[src/rtl/usb_hid_pkg.sv]
// Shared types and constants for the ASCII-to-HID keystroke generator.
package usb_hid_pkg;

  // 8-byte boot-keyboard report; modifier occupies bits [7:0], key1 bits [23:16].
  typedef struct packed {
    logic [7:0] key6;
    logic [7:0] key5;
    logic [7:0] key4;
    logic [7:0] key3;
    logic [7:0] key2;
    logic [7:0] key1;
    logic [7:0] reserved;
    logic [7:0] modifier;
  } hid_report_t;

  localparam logic [7:0]  HID_MOD_LSHIFT = 8'h02;
  localparam int unsigned LUT_SHIFT_BIT  = 7;
  localparam logic [7:0]  LUT_UNMAPPED   = 8'h00;

  typedef enum logic [2:0] {
    StIdle,
    StPress,
    StHold,
    StRelease,
    StGap
  } ks_state_e;

  // Build the press report for a mapped LUT entry.
  function automatic hid_report_t make_press(input logic [7:0] entry);
    hid_report_t r;
    r          = '0;
    r.modifier = entry[LUT_SHIFT_BIT] ? HID_MOD_LSHIFT : 8'h00;
    r.key1     = {1'b0, entry[6:0]};
    return r;
  endfunction

endpackage

[src/rtl/ascii_hid_lut.sv]
// Combinational US-layout ASCII to HID usage table.
// Entry format: bit7 = shift required, [6:0] = HID usage; 8'h00 = unmapped.
module ascii_hid_lut
  import usb_hid_pkg::*;
(
  input  logic [6:0] ascii_i,
  output logic [7:0] entry_o
);

  // Letter and digit ranges are arithmetic; everything else is an explicit entry.
  always_comb begin
    entry_o = LUT_UNMAPPED;
    if (ascii_i >= 7'h61 && ascii_i <= 7'h7a) begin
      entry_o = {1'b0, ascii_i - 7'h61 + 7'h04};
    end else if (ascii_i >= 7'h41 && ascii_i <= 7'h5a) begin
      entry_o = {1'b1, ascii_i - 7'h41 + 7'h04};
    end else if (ascii_i >= 7'h31 && ascii_i <= 7'h39) begin
      entry_o = {1'b0, ascii_i - 7'h31 + 7'h1e};
    end else begin
      case (ascii_i)
        7'h08:   entry_o = 8'h2a;  // backspace
        7'h11:   entry_o = 8'h5c;  // DC1 -> keypad left
        7'h12:   entry_o = 8'h5a;  // DC2 -> keypad down
        7'h13:   entry_o = 8'h60;  // DC3 -> keypad up
        7'h14:   entry_o = 8'h5e;  // DC4 -> keypad right
        7'h1b:   entry_o = 8'h29;  // escape
        7'h20:   entry_o = 8'h2c;
        7'h21:   entry_o = 8'h9e;
        7'h22:   entry_o = 8'hb4;
        7'h23:   entry_o = 8'ha0;
        7'h24:   entry_o = 8'ha1;
        7'h25:   entry_o = 8'ha2;
        7'h26:   entry_o = 8'ha4;
        7'h27:   entry_o = 8'h34;
        7'h28:   entry_o = 8'ha6;
        7'h29:   entry_o = 8'ha7;
        7'h2a:   entry_o = 8'ha5;
        7'h2b:   entry_o = 8'hae;
        7'h2c:   entry_o = 8'h36;
        7'h2d:   entry_o = 8'h2d;
        7'h2e:   entry_o = 8'h37;
        7'h2f:   entry_o = 8'h38;
        7'h30:   entry_o = 8'h27;
        7'h3a:   entry_o = 8'hb3;
        7'h3b:   entry_o = 8'h33;
        7'h3c:   entry_o = 8'hb6;
        7'h3d:   entry_o = 8'h2e;
        7'h3e:   entry_o = 8'hb7;
        7'h3f:   entry_o = 8'hb8;
        7'h40:   entry_o = 8'h9f;
        7'h5b:   entry_o = 8'h2f;
        7'h5c:   entry_o = 8'h31;
        7'h5d:   entry_o = 8'h30;
        7'h5e:   entry_o = 8'ha3;
        7'h5f:   entry_o = 8'had;
        7'h60:   entry_o = 8'h35;
        7'h7b:   entry_o = 8'haf;
        7'h7c:   entry_o = 8'hb1;
        7'h7d:   entry_o = 8'hb0;
        7'h7e:   entry_o = 8'hb5;
        7'h7f:   entry_o = 8'h4c;  // DEL -> delete forward
        default: entry_o = LUT_UNMAPPED;
      endcase
    end
  end

endmodule

[src/rtl/ascii_hid_keystroke.sv]
// Streaming ASCII-to-HID keystroke generator: FIFO, press/hold/release/gap sequencer,
// unmapped-character drop counter.
module ascii_hid_keystroke
  import usb_hid_pkg::*;
#(
  parameter int unsigned DEPTH       = 16,
  parameter int unsigned HOLD_CYCLES = 4,
  parameter int unsigned GAP_CYCLES  = 4,
  parameter int unsigned CNT_W       = 8
) (
  input  logic             clk,
  input  logic             rst_n,
  input  logic [6:0]       char_data,
  input  logic             char_valid,
  output logic             char_ready,
  input  logic             flush,
  output logic [63:0]      report_data,
  output logic             report_valid,
  input  logic             report_ready,
  output logic             busy,
  output logic             err_unmapped,
  output logic [CNT_W-1:0] drop_count
);

  localparam int unsigned PtrW    = $clog2(DEPTH);
  localparam int unsigned TmrMax  = (HOLD_CYCLES > GAP_CYCLES) ? HOLD_CYCLES : GAP_CYCLES;
  localparam int unsigned TmrW    = $clog2(TmrMax + 1);
  localparam logic [TmrW-1:0] HoldLoad = TmrW'(HOLD_CYCLES - 1);
  localparam logic [TmrW-1:0] GapLoad  = (GAP_CYCLES == 0) ? '0 : TmrW'(GAP_CYCLES - 1);

  logic [6:0]      mem_q [DEPTH];
  logic [PtrW-1:0] wr_ptr_q, wr_ptr_d, rd_ptr_q, rd_ptr_d;
  logic [PtrW:0]   count_q, count_d;
  logic            fifo_full, fifo_empty, push, pop;

  ks_state_e        state_q, state_d;
  logic [TmrW-1:0]  tmr_q, tmr_d;
  logic             valid_q, valid_d;
  hid_report_t      report_q, report_d;
  logic             err_q, err_d;
  logic [CNT_W-1:0] drop_q, drop_d;
  logic [7:0]       lut_entry;
  logic             accept;

  assign fifo_full  = (count_q == (PtrW + 1)'(DEPTH));
  assign fifo_empty = (count_q == '0);
  // A push during flush is discarded; the FIFO only pops while idle.
  assign push   = char_valid && !fifo_full && !flush;
  assign pop    = (state_q == StIdle) && !fifo_empty && !flush;
  assign accept = valid_q && report_ready;

  ascii_hid_lut u_lut (
    .ascii_i (mem_q[rd_ptr_q]),
    .entry_o (lut_entry)
  );

  // FIFO storage write; contents need no reset.
  always_ff @(posedge clk) begin
    if (push) begin
      mem_q[wr_ptr_q] <= char_data;
    end
  end

  // FIFO pointer and occupancy next-state.
  always_comb begin
    wr_ptr_d = wr_ptr_q;
    rd_ptr_d = rd_ptr_q;
    count_d  = count_q;
    if (flush) begin
      wr_ptr_d = '0;
      rd_ptr_d = '0;
      count_d  = '0;
    end else begin
      if (push) wr_ptr_d = wr_ptr_q + 1'b1;
      if (pop)  rd_ptr_d = rd_ptr_q + 1'b1;
      if (push && !pop)      count_d = count_q + 1'b1;
      else if (!push && pop) count_d = count_q - 1'b1;
    end
  end

  // Keystroke sequencer next-state; all outputs are registered.
  always_comb begin
    state_d  = state_q;
    tmr_d    = tmr_q;
    valid_d  = valid_q;
    report_d = report_q;
    err_d    = 1'b0;
    drop_d   = drop_q;
    unique case (state_q)
      StIdle: begin
        if (pop) begin
          if (lut_entry == LUT_UNMAPPED) begin
            err_d = 1'b1;
            if (drop_q != '1) drop_d = drop_q + CNT_W'(1);
          end else begin
            state_d  = StPress;
            valid_d  = 1'b1;
            report_d = make_press(lut_entry);
          end
        end
      end
      StPress: begin
        if (flush) begin
          // A press already seen by the host must still be released.
          report_d = '0;
          if (accept) begin
            state_d = StRelease;
          end else begin
            state_d = StIdle;
            valid_d = 1'b0;
          end
        end else if (accept) begin
          state_d  = StHold;
          valid_d  = 1'b0;
          report_d = '0;
          tmr_d    = HoldLoad;
        end
      end
      StHold: begin
        if (flush || tmr_q == '0) begin
          state_d  = StRelease;
          valid_d  = 1'b1;
          report_d = '0;
        end else begin
          tmr_d = tmr_q - 1'b1;
        end
      end
      StRelease: begin
        if (accept) begin
          valid_d = 1'b0;
          if (flush || GAP_CYCLES == 0) begin
            state_d = StIdle;
          end else begin
            state_d = StGap;
            tmr_d   = GapLoad;
          end
        end
      end
      StGap: begin
        if (flush || tmr_q == '0) begin
          state_d = StIdle;
        end else begin
          tmr_d = tmr_q - 1'b1;
        end
      end
      default: begin
        state_d = StIdle;
        valid_d = 1'b0;
      end
    endcase
  end

  // State registers.
  always_ff @(posedge clk or negedge rst_n) begin
    if (!rst_n) begin
      wr_ptr_q <= '0;
      rd_ptr_q <= '0;
      count_q  <= '0;
      state_q  <= StIdle;
      tmr_q    <= '0;
      valid_q  <= 1'b0;
      report_q <= '0;
      err_q    <= 1'b0;
      drop_q   <= '0;
    end else begin
      wr_ptr_q <= wr_ptr_d;
      rd_ptr_q <= rd_ptr_d;
      count_q  <= count_d;
      state_q  <= state_d;
      tmr_q    <= tmr_d;
      valid_q  <= valid_d;
      report_q <= report_d;
      err_q    <= err_d;
      drop_q   <= drop_d;
    end
  end

  assign char_ready   = !fifo_full;
  assign report_data  = report_q;
  assign report_valid = valid_q;
  assign busy         = !fifo_empty || (state_q != StIdle);
  assign err_unmapped = err_q;
  assign drop_count   = drop_q;

endmodule

[config.mk]
export PLATFORM = asap7
export DESIGN_NAME = ascii_hid_keystroke
export DESIGN_NICKNAME = d
export VERILOG_FILES = /design/src/rtl/usb_hid_pkg.sv /design/src/rtl/ascii_hid_lut.sv /design/src/rtl/ascii_hid_keystroke.sv
export SDC_FILE = /design/constraint.sdc
export NUM_CORES = 1
export LEC_CHECK = 0
export BUFFER_PORTS_ARGS = -buffer_cell BUFx2_ASAP7_75t_R
export CORE_ASPECT_RATIO = 2
export CORE_UTILIZATION = 55
export CORNER = WC
export CTS_CLUSTER_SIZE = 14
export DETAILED_ROUTE_END_ITERATION = 16
export GPL_ROUTABILITY_DRIVEN = 1
export PLACE_DENSITY_LB_ADDON = 0.12
export SYNTH_ARGS = -nofsm -noshare
export SYNTH_HDL_FRONTEND = slang
export SYNTH_SLANG_ARGS = --single-unit
[constraint.sdc]
# times in ps, capacitances in fF
create_clock -name clk -period 1040 [get_ports clk]
set_clock_uncertainty 10 [all_clocks]
set_input_delay 104 -clock clk [delete_from_list [all_inputs] [get_ports clk]]
set_output_delay 104 -clock clk [all_outputs]
set_load 2 [all_outputs]
==> results.sh, run 1 <==
export IMPL_power_density_cell_area_nw_per_um2=5010
export IMPL_critical_path_class="reg2reg"
export IMPL_holdCritPathClass="in2reg"
export IMPL_route_layer_m2_wl_um=874
export IMPL_cts_resized_gates=0
export IMPL_instances_no_fill=1244
export IMPL_globalRouteTotalUtil_pct=11.0
export IMPL_clock_pin_slew_on_the_worst_setup_and_hold_paths_ps=19
export IMPL_cp_end_kind="flip-flop"
export IMPL_avgRoutedWirePerCell_um=2.20
export IMPL_synth_avg_cell_area_um2=0.125
export IMPL_diodes=0
export IMPL_worstPathBufferInverterCount=1
export IMPL_die_h_um=23.8
export IMPL_critical_path_startpoint_type="flip-flop"
export IMPL_placed_cells_incl_taps=1211
export IMPL_worstPathArrival_ps=1060
export IMPL_worst_path_cell_with_the_longest_stage_delay="DFFASRHQNx1_ASAP7_75t_R"
export IMPL_post_route_cells_drive_above_1_share_pct=31.4
export IMPL_post_cts_setup_buffer_count=0
export IMPL_totalNegativeSetupSlack_ps=0
export IMPL_initial_utilization_pct=55.6
export IMPL_final_fill_count=1348
export IMPL_via_count=8785
export IMPL_power_leakage_nw=1630
export IMPL_globalRouteOverflowTotal=0
export IMPL_dr_pass1_iters=4
export IMPL_tritoncts="done"
export IMPL_cts_root_buffer="BUFx8_ASAP7_75t_R"
export IMPL_grt_first_pass_wirelength_um=4240
export IMPL_synthFlopType="DFFHQNx1_ASAP7_75t_R"
export IMPL_result_of_the_run="finished, final reports clean"
export IMPL_final_min_clock_period_ps=994
export IMPL_core_area_um2=234
export IMPL_setup_viol=0
export IMPL_grt_start_max_net_pins=38
export IMPL_drt_iter0_markers=165
export IMPL_drc=0
export IMPL_number_of_global_route_vias_before_repair=8086
export IMPL_postSynth_asyncResetShare_pct=24.8
export IMPL_postPlaceCellArea_um2=132
export IMPL_std_cell_rows=80
export IMPL_gpl_final_weighted_congestion=0.596
export IMPL_ys_seq_area_share_pct=35.8
export IMPL_cts_hold_fix_buffers=3
export IMPL_design_die_area_um2=306
export IMPL_min_period_over_period_pct=95.6
export IMPL_synthCells=1039
export IMPL_grt_setup_unrepaired="false"
export IMPL_maxCapViolCount=0
export IMPL_relSlewSlack_pct=34.7
export IMPL_final_design_area_no_fill_um2=140
export IMPL_finalMaxSlewViolations=0
export IMPL_clkSinkCount=149
export IMPL_route_m3_wl_um=1580
export IMPL_worst_pin_slew_ps=209
export IMPL_synth_ff_latch_count=149
export IMPL_worst_path_dominant_cell_family="simple AND/OR/NAND/NOR gates"
export IMPL_ant_nets=0
export IMPL_synthesis_area_um2=130
export IMPL_m4_length_um=169
export IMPL_place_detailed_hpwl_um=2060
export IMPL_hold_vio_cnt_final=0
export IMPL_die_width_um=12.9
export IMPL_area_growth_synth_to_final_pct=7.63
export IMPL_power_w=0.000703
export IMPL_clockBufferDepth=2
export IMPL_fin_hold_ws_ps=9.86
export IMPL_peakVddDrop_uv=3700
export IMPL_number_of_cts_inserted_buffers=17
export IMPL_cp_required_ps=1106
export IMPL_clock_latency_ps=116
export IMPL_boundaryPins=88
export IMPL_num_nets_final=1087
export IMPL_synth_cell_types=48
export IMPL_crit_path_cell_trace="BUFx3 -> AND2x2 -> AO21x1 -> AO22x1 -> OR3x1 -> NAND2x1 -> AND2x2 -> NOR3x1 -> AO221x1 -> NOR3x1 -> AND4x2 -> AND4x2 -> AND3x2 -> XNOR2x1"
export IMPL_yosys_warnings=1
export IMPL_via_cell_ratio=7.06
export IMPL_cp_max_fo=37
export IMPL_placement_io_buffers=31
export IMPL_critPathMaxStageDelay_ps=106
export IMPL_totalWireLength_um=2730
export IMPL_ctsHtreeMaxLevel=4
export IMPL_max_freq_mhz=1010
-- final timing paths --
kind,cells after the start,slack (ps),start,to
min,2,10,flush,count_q[4]
max reg2reg,14,46,rd_ptr_q[0],drop_count[2]
min reg2reg,1,73,report_data[21],report_data[21]
min in group asynchronous,3,23,rst_n,report_data[1]
max in group asynchronous,4,852,rst_n,drop_count[2]
max,14,46,rd_ptr_q[0],drop_count[2]
-- where the power goes --
group          internal (W)  leakage, nW  switching, W
sequential         0.000166          455     0.0000187
clock              0.000120          165     0.0000572
combinational      0.000158         1010      0.000181
total              0.000444         1630      0.000257
-- through the flow --
step / setup slack (ps) / util [%]
2_1_floorplan: 147 / -
3_3_place_gp: 68.4 / 56.4
3_5_place_dp: 65.3 / 56.4
4_1_cts: 60.1 / 59.8
5_1_grt: 18.3 / 59.8
6_report: 45.6 / 59.8
-- kinds of logic (layout without fill, tap and decap cells) --
logic type                 Yosys count  count (layout)  synth area share (%)
AOI/OAI and AO/OA                  302             302                  25.5
xor gates and xnor gates            22              22                  2.74
DFF                                149             149                  35.8
other                                2              93                0.0672
adders and majority gates            3               3                 0.414
buffers and inverters              206             160                  10.6
and+or+nand+nor                    355             355                  24.8
-- per-layer routing --
| layer | share of wire (%) | track usage (%) | vias up |
|---|---|---|---|
| M1 | - | - | 3432 |
| M2 | 32 | 19.9 | 4890 |
| M3 | 58 | 26.4 | 374 |
| M4 | 6.2 | 2.96 | 89 |
| M5 | 4.0 | 3.77 | 0 |
| M6 | 0 | 0 | 0 |
| M7 | 0 | 0 | - |
-- placed cells by master (no fill, tap or decap), types with 7 or more instances in the layout --
cell                     count
XNOR2x2_ASAP7_75t_R         17
INVx1_ASAP7_75t_R           77
OR4x1_ASAP7_75t_R           19
AND2x2_ASAP7_75t_R          56
OAI21x1_ASAP7_75t_R         12
OR3x1_ASAP7_75t_R           32
OA211x2_ASAP7_75t_R         39
AOI21x1_ASAP7_75t_R         22
BUFx2_ASAP7_75t_R           50
AND4x1_ASAP7_75t_R          10
OR2x2_ASAP7_75t_R            8
OA21x2_ASAP7_75t_R         115
BUFx16f_ASAP7_75t_R         16
NAND2x1_ASAP7_75t_R        169
TIELOx1_ASAP7_75t_R         56
DFFASRHQNx1_ASAP7_75t_R     37
NOR2x1_ASAP7_75t_R          25
AO22x1_ASAP7_75t_R          10
DFFHQNx1_ASAP7_75t_R       112
TIEHIx1_ASAP7_75t_R         37
AO21x1_ASAP7_75t_R          68
AO221x1_ASAP7_75t_R          7
AND3x1_ASAP7_75t_R          24
-- area by class of cell --
class / count / area [um2] / area share, %
multi-input cells: 682 / 69.7 / 49.7
clock buffers: 26 / 7.36 / 5.25
repair buffers: 51 / 3.89 / 2.78
inverters: 79 / 3.48 / 2.49
clock inverters: 4 / 0.321 / 0.229
tie cells: 93 / 4.07 / 2.90
flip-flops and latches: 149 / 46.7 / 33.3
well taps: 160 / 4.67 / 3.33
-- synthesized netlist by cell type (17+ instances only) --
cell type	number	share of area [%]
NAND2x1_ASAP7_75t_R	169	11
BUFx2_ASAP7_75t_R	115	6.4
OA21x2_ASAP7_75t_R	115	9.0
DFFHQNx1_ASAP7_75t_R	112	25
INVx1_ASAP7_75t_R	77	2.6
AO21x1_ASAP7_75t_R	68	4.6
AND2x2_ASAP7_75t_R	56	3.8
OA211x2_ASAP7_75t_R	39	3.5
DFFASRHQNx1_ASAP7_75t_R	37	11
OR3x1_ASAP7_75t_R	32	2.1
NOR2x1_ASAP7_75t_R	25	1.7
AND3x1_ASAP7_75t_R	24	1.6
AOI21x1_ASAP7_75t_R	22	2.0
OR4x1_ASAP7_75t_R	19	1.5
XNOR2x2_ASAP7_75t_R	17	2.1
-- sequential cells by signal, summed over array words and instances, names as in the netlist --
signal and cells:
err_unmapped 1, state_q 3, report_data 8, rd_ptr_q 4, report_valid 1, count_q 5, tmr_q 3, mem_q 112
drop_count 8, wr_ptr_q 4
-- worst reg2reg max path, delay by kind of cell, from the launching register on --
family	cells	stage delay (ps)
xor gates and xnor gates	1	34
and+or+nand+nor	9	574
AOI/OAI and AO/OA	3	153
DFF	1	106
buffers and inverters	1	81
No activity file was read; power rests on OpenSTA's default activity.
==> run 2, diff against run 1 <==
CORE_UTILIZATION = 45   (was 55)
==> run 2 against run 1 <==
Combinational power about the same. Sequential power about the same. Via count increased by 0.66%. Final area decreased by 0.44%. Non-clock buffer count increased by 3. Critical endpoint unchanged. Highest routed layer unchanged.
==> results.sh, run 2 (synthesis gave the netlist of run 1 again) <==
export IMPL_result_of_the_run="finished, final reports clean"
export IMPL_number_of_cts_inserted_buffers=17
export IMPL_area_growth_synth_to_final_pct=7.16
export IMPL_number_of_global_route_vias_before_repair=8287
export IMPL_relSlewSlack_pct=32.5
export IMPL_grt_setup_unrepaired="false"
export IMPL_worst_path_cell_with_the_longest_stage_delay="DFFASRHQNx1_ASAP7_75t_R"
export IMPL_worst_path_dominant_cell_family="simple AND/OR/NAND/NOR gates"
export IMPL_worst_r2r_endpoint="drop_count[2]"
export IMPL_critical_path_startpoint_type="flip-flop"
export IMPL_gpl_final_weighted_congestion=0.565
export IMPL_critPathMaxStageDelay_ps=98
export IMPL_min_period_over_period_pct=95.3
export IMPL_clock_latency_ps=113
export IMPL_via_count=8843
export IMPL_globalRouteOverflowTotal=0
export IMPL_ctsHtreeMaxLevel=4
export IMPL_cts_hold_fix_buffers=1
export IMPL_die_width_um=14.0
export IMPL_globalRouteTotalUtil_pct=9.82
export IMPL_seq_power_share_pct=27.3
export IMPL_grt_start_max_net_pins=72
export IMPL_drc=0
export IMPL_max_flop_register="mem_q"
export IMPL_max_freq_mhz=1010
export IMPL_holdCritPathClass="in2async"
export IMPL_critical_path_class="reg2reg"
export IMPL_clockBufferDepth=2
export IMPL_design_die_area_um2=366
export IMPL_grt_first_pass_wirelength_um=4430
export IMPL_worst_pin_slew_ps=216
export IMPL_avgRoutedWirePerCell_um=2.30
export IMPL_totalWireLength_um=2900
export IMPL_finalMaxSlewViolations=0
export IMPL_worstPathBufferInverterCount=1
export IMPL_ant_nets=0
export IMPL_crit_path_cell_trace="BUFx6f -> AND2x2 -> AO21x1 -> AO22x1 -> OR3x1 -> AND2x2 -> AOI221x1 -> AND2x2 -> OR4x1 -> NOR3x1 -> AND4x2 -> AND4x2 -> AND3x2 -> XNOR2x1"
export IMPL_place_detailed_hpwl_um=2180
export IMPL_most_common_layout_cells="169 x NAND2x1_ASAP7_75t_R, 115 x OA21x2_ASAP7_75t_R, 112 x DFFHQNx1_ASAP7_75t_R"
export IMPL_diodes=0
export IMPL_boundaryPins=88
export IMPL_critical_path_top_cell_by_count="AND2x2_ASAP7_75t_R"
export IMPL_cp_max_fo=71
export IMPL_tritoncts="done"
export IMPL_power_net_switching_w=0.000259
export IMPL_post_cts_setup_buffer_count=0
export IMPL_flip_flop_count_of_the_largest_register_all_copies_and_words_added=112
export IMPL_via_cell_ratio=7.01
export IMPL_worstPathArrival_ps=1057
export IMPL_post_route_cells_drive_above_1_share_pct=31.5
export IMPL_maxCapViolCount=0
export IMPL_final_min_clock_period_ps=992
export IMPL_fin_hold_ws_ps=8.43
export IMPL_share_clk_of_total_power_pct=22.2
export IMPL_final_common_cell="NAND2x1_ASAP7_75t_R"
export IMPL_power_density_cell_area_nw_per_um2=4870
export IMPL_critical_path_reg2reg_startpoint="rd_ptr_q[0]"
export IMPL_power_w=0.000680
export IMPL_clock_pin_slew_on_the_worst_setup_and_hold_paths_ps=19
export IMPL_num_nets_final=1090
export IMPL_internal_power_w=0.000419
export IMPL_peakVddDrop_uv=1720
export IMPL_swShare_pct=38.2
export IMPL_dr_pass1_iters=3
export IMPL_cp_end_kind="flip-flop"
export IMPL_totalNegativeSetupSlack_ps=0
export IMPL_initial_utilization_pct=45.7
export IMPL_power_leakage_nw=1600
export IMPL_p_comb_share_pct=50.5
export IMPL_core_area_um2=285
export IMPL_std_cell_rows=88
export IMPL_hold_vio_cnt_final=0
export IMPL_worstRegToRegCells=14
export IMPL_placement_io_buffers=31
export IMPL_die_h_um=26.1
export IMPL_setup_viol=0
export IMPL_clkSinkCount=149
export IMPL_cts_resized_gates=0
export IMPL_cp_required_ps=1105
export IMPL_rrSetupSlack_ps=48
export IMPL_cts_root_buffer="BUFx8_ASAP7_75t_R"
export IMPL_drt_iter0_markers=160
run 2: changes by cell type in the layout (fill, tap and decap cells not counted), sizes merged:
cell,change
INV,+4
BUF,-2
run 2: final cells by class:
type | count | area, um2
fill | 1566 | 145
multi-input combinational | 682 | 69.7
sequential | 149 | 46.7
clock buffer | 21 | 5.63
tap | 176 | 5.13
timing repair buffer | 54 | 4.16
tie | 93 | 4.07
inverter | 79 | 3.48
clock inverter | 8 | 0.714
run 2: worst max path at each step:
stage,startpoint,end,depth (start not counted)
detailed placement,rd_ptr_q[0],drop_count[2],14
global placement,rd_ptr_q[1],drop_count[2],14
CTS,rd_ptr_q[1],drop_count[2],14
floorplan,rd_ptr_q[2],drop_count[2],13
global route,rd_ptr_q[0],report_data[21],14
finish,rd_ptr_q[0],drop_count[2],14
run 2: layer usage:
metal	wire (um)	track usage, %
M7	0	0
M6	0	0
M5	71	2.58
M4	165	2.54
M3	1700	24.2
M2	958	17.5
run 2: power groups by stage:
stage / logic (W) / clock network (W) / registers [W]
after floorplan: 0.000316 / 0 / 0.000184
after global placement: 0.000341 / 0 / 0.000189
after detailed placement: 0.000342 / 0 / 0.000189
after CTS: 0.000343 / 0.000153 / 0.000186
after global routing: 0.000359 / 0.000157 / 0.000187
final: 0.000343 / 0.000151 / 0.000185
run 2: per-stage QoR:
step                setup slack, ps  area, um2  std cells  util (%)
floorplan                       147        134       1130         -
CTS                            65.7        140       1262      49.0
finish                         48.4        140       1262      49.0
detailed placement             71.2        133       1232      46.7
global placement               84.1        133       1232      46.7
global route                   17.6        140       1262      49.0
==> run 3, diff against run 2 <==
CORE_UTILIZATION = 50   (was 45)
==> run 3 against run 2 <==
Flip-flop and latch count unchanged. Non-clock buffer count is 3 lower. Fmax increased by 0.90%. Hold slack gained 4.2 ps. Largest cell class unchanged.
==> results.sh, run 3 (synthesis gave the netlist of run 1 again) <==
export IMPL_clock_latency_ps=115
export IMPL_final_design_area_no_fill_um2=141
export IMPL_finalMaxSlewViolations=0
export IMPL_via_cell_ratio=7.04
export IMPL_avgRoutedWirePerCell_um=2.10
export IMPL_ant_nets=0
export IMPL_route_m3_wl_um=1350
export IMPL_max_freq_mhz=1020
export IMPL_holdCritPathClass="in2reg"
export IMPL_worst_pin_slew_ps=236
export IMPL_result_of_the_run="finished, final reports clean"
export IMPL_totalNegativeSetupSlack_ps=0
export IMPL_dr_pass1_iters=3
export IMPL_tritoncts="done"
export IMPL_cp_required_ps=1106
export IMPL_worst_path_cell_with_the_longest_stage_delay="DFFASRHQNx1_ASAP7_75t_R"
export IMPL_max_flop_register="mem_q"
export IMPL_boundaryPins=88
export IMPL_critical_path_startpoint_type="flip-flop"
export IMPL_peakVddDrop_uv=1720
export IMPL_dp_slack_ps=70.5
export IMPL_setup_viol=0
export IMPL_min_period_over_period_pct=94.5
export IMPL_post_cts_setup_buffer_count=0
export IMPL_number_of_cts_inserted_buffers=17
export IMPL_via_count=8825
export IMPL_std_cell_rows=84
export IMPL_grt_first_pass_wirelength_um=4100
export IMPL_final_fill_count=1346
export IMPL_clockBufferDepth=2
export IMPL_final_common_cell="NAND2x1_ASAP7_75t_R"
export IMPL_initial_utilization_pct=50.6
export IMPL_num_nets_final=1087
export IMPL_design_die_area_um2=333
export IMPL_postPlaceCellArea_um2=133
export IMPL_globalRouteOverflowTotal=0
export IMPL_critical_path_top_cell_by_count="AND2x2_ASAP7_75t_R"
export IMPL_worst_path_dominant_cell_family="simple AND/OR/NAND/NOR gates"
export IMPL_m4_length_um=177
export IMPL_hold_vio_cnt_final=0
export IMPL_postLayoutCoreUtil_pct=54.6
export IMPL_clock_pin_slew_on_the_worst_setup_and_hold_paths_ps=20
export IMPL_clkSinkCount=149
export IMPL_core_area_um2=257
export IMPL_route_layer_m2_wl_um=1010
export IMPL_most_common_layout_cells="169 x NAND2x1_ASAP7_75t_R, 115 x OA21x2_ASAP7_75t_R, 112 x DFFHQNx1_ASAP7_75t_R"
export IMPL_crit_path_cell_trace="BUFx6f -> AND2x2 -> AO21x1 -> AO22x1 -> OR3x1 -> AND2x2 -> AOI221x1 -> AND2x2 -> OR4x1 -> NOR3x1 -> AND4x2 -> AND4x2 -> AND3x2 -> XNOR2x1"
export IMPL_cp_end_kind="flip-flop"
export IMPL_cts_resized_gates=0
export IMPL_die_h_um=24.8
export IMPL_ctsHtreeMaxLevel=4
export IMPL_number_of_global_route_vias_before_repair=7952
export IMPL_area_growth_synth_to_final_pct=7.91
export IMPL_gpl_final_weighted_congestion=0.552
export IMPL_worstPathBufferInverterCount=1
export IMPL_power_density_cell_area_nw_per_um2=5000
export IMPL_totalWireLength_um=2630
export IMPL_cts_hold_fix_buffers=2
export IMPL_diodes=0
export IMPL_place_detailed_hpwl_um=1850
export IMPL_drc=0
export IMPL_worstPathArrival_ps=1049
export IMPL_final_min_clock_period_ps=983
export IMPL_globalRouteTotalUtil_pct=9.80
export IMPL_cp_depth=14
export IMPL_holdPathStages=2
export IMPL_critPathMaxStageDelay_ps=98
export IMPL_worstRegToRegCells=14
export IMPL_cp_max_fo=71
export IMPL_drt_iter0_markers=184
export IMPL_maxCapViolCount=0
export IMPL_post_route_cells_drive_above_1_share_pct=31.4
export IMPL_power_leakage_nw=1630
export IMPL_grt_setup_unrepaired="false"
export IMPL_flip_flop_count_of_the_largest_register_all_copies_and_words_added=112
export IMPL_critical_path_class="reg2reg"
export IMPL_relSlewSlack_pct=26.2
export IMPL_grt_start_max_net_pins=72
export IMPL_placement_io_buffers=31
export IMPL_cts_root_buffer="BUFx8_ASAP7_75t_R"
export IMPL_die_width_um=13.4
export IMPL_post_route_worst_setup_slack_ps=57.2
run 3: cell types whose count changed in the layout (fill, tap and decap cells not counted), sizes merged:
cell  previous run  this run
BUF             75        76
INV             87        85
run 3: path summary, 6_finish.rpt:
path	end	slack [ps]	from
worst max-delay path	drop_count[2]	57	rd_ptr_q[0]
worst min-delay path	count_q[4]	13	flush
worst max register to register	drop_count[2]	57	rd_ptr_q[0]
worst min register to register	report_data[22]	75	report_data[22]
max in group asynchronous	count_q[2]	888	rst_n
min in group asynchronous	report_data[17]	27	rst_n
run 3: per-stage QoR:
step | hold WS [ps] | std cells | total power (W)
after detailed placement | 75.3 | 1220 | 0.000522
after floorplan | 65.8 | 1130 | 0.000500
after global routing | 13.7 | 1253 | 0.000727
after global placement | 74.9 | 1220 | 0.000522
final | 12.6 | 1253 | 0.000703
after CTS | 9.62 | 1253 | 0.000703
run 3: area by class of cell:
class	instances	area (um2)	area share, %
Timing Repair Buffer	51	3.82	2.72
Tie cell	93	4.07	2.89
Multi-Input combinational cell	682	69.7	49.6
Inverter	79	3.48	2.48
Tap cell	168	4.90	3.49
Clock inverter	6	0.598	0.425
Sequential cell	149	46.7	33.2
Clock buffer	25	7.29	5.19
run 3: worst reg2reg max path, stage by stage (launching register included):
cell and delay [ps]:
DFFASRHQNx1_ASAP7_75t_R 98, BUFx6f_ASAP7_75t_R 88, AND2x2_ASAP7_75t_R 65, AO21x1_ASAP7_75t_R 22, AO22x1_ASAP7_75t_R 48, OR3x1_ASAP7_75t_R 66, AND2x2_ASAP7_75t_R 79, AOI221x1_ASAP7_75t_R 90
AND2x2_ASAP7_75t_R 58, OR4x1_ASAP7_75t_R 69, NOR3x1_ASAP7_75t_R 22, AND4x2_ASAP7_75t_R 64, AND4x2_ASAP7_75t_R 76, AND3x2_ASAP7_75t_R 57, XNOR2x1_ASAP7_75t_R 34
run 3: layer usage:
metal / global-route usage (%) / up-vias / share of wire (%)
M1: - / 3434 / -
M7: 0 / - / 0
M3: 20.2 / 426 / 51
M2: 22.0 / 4884 / 39
M6: 0 / 0 / 0
M4: 2.13 / 81 / 6.7
M5: 3.37 / 0 / 3.2
run 3: report_power, final:
group / internal, W / total [W] / switching (W)
clock network: 0.000120 / 0.000181 / 0.0000601
logic: 0.000158 / 0.000337 / 0.000178
registers: 0.000166 / 0.000185 / 0.0000188
total: 0.000444 / 0.000703 / 0.000257
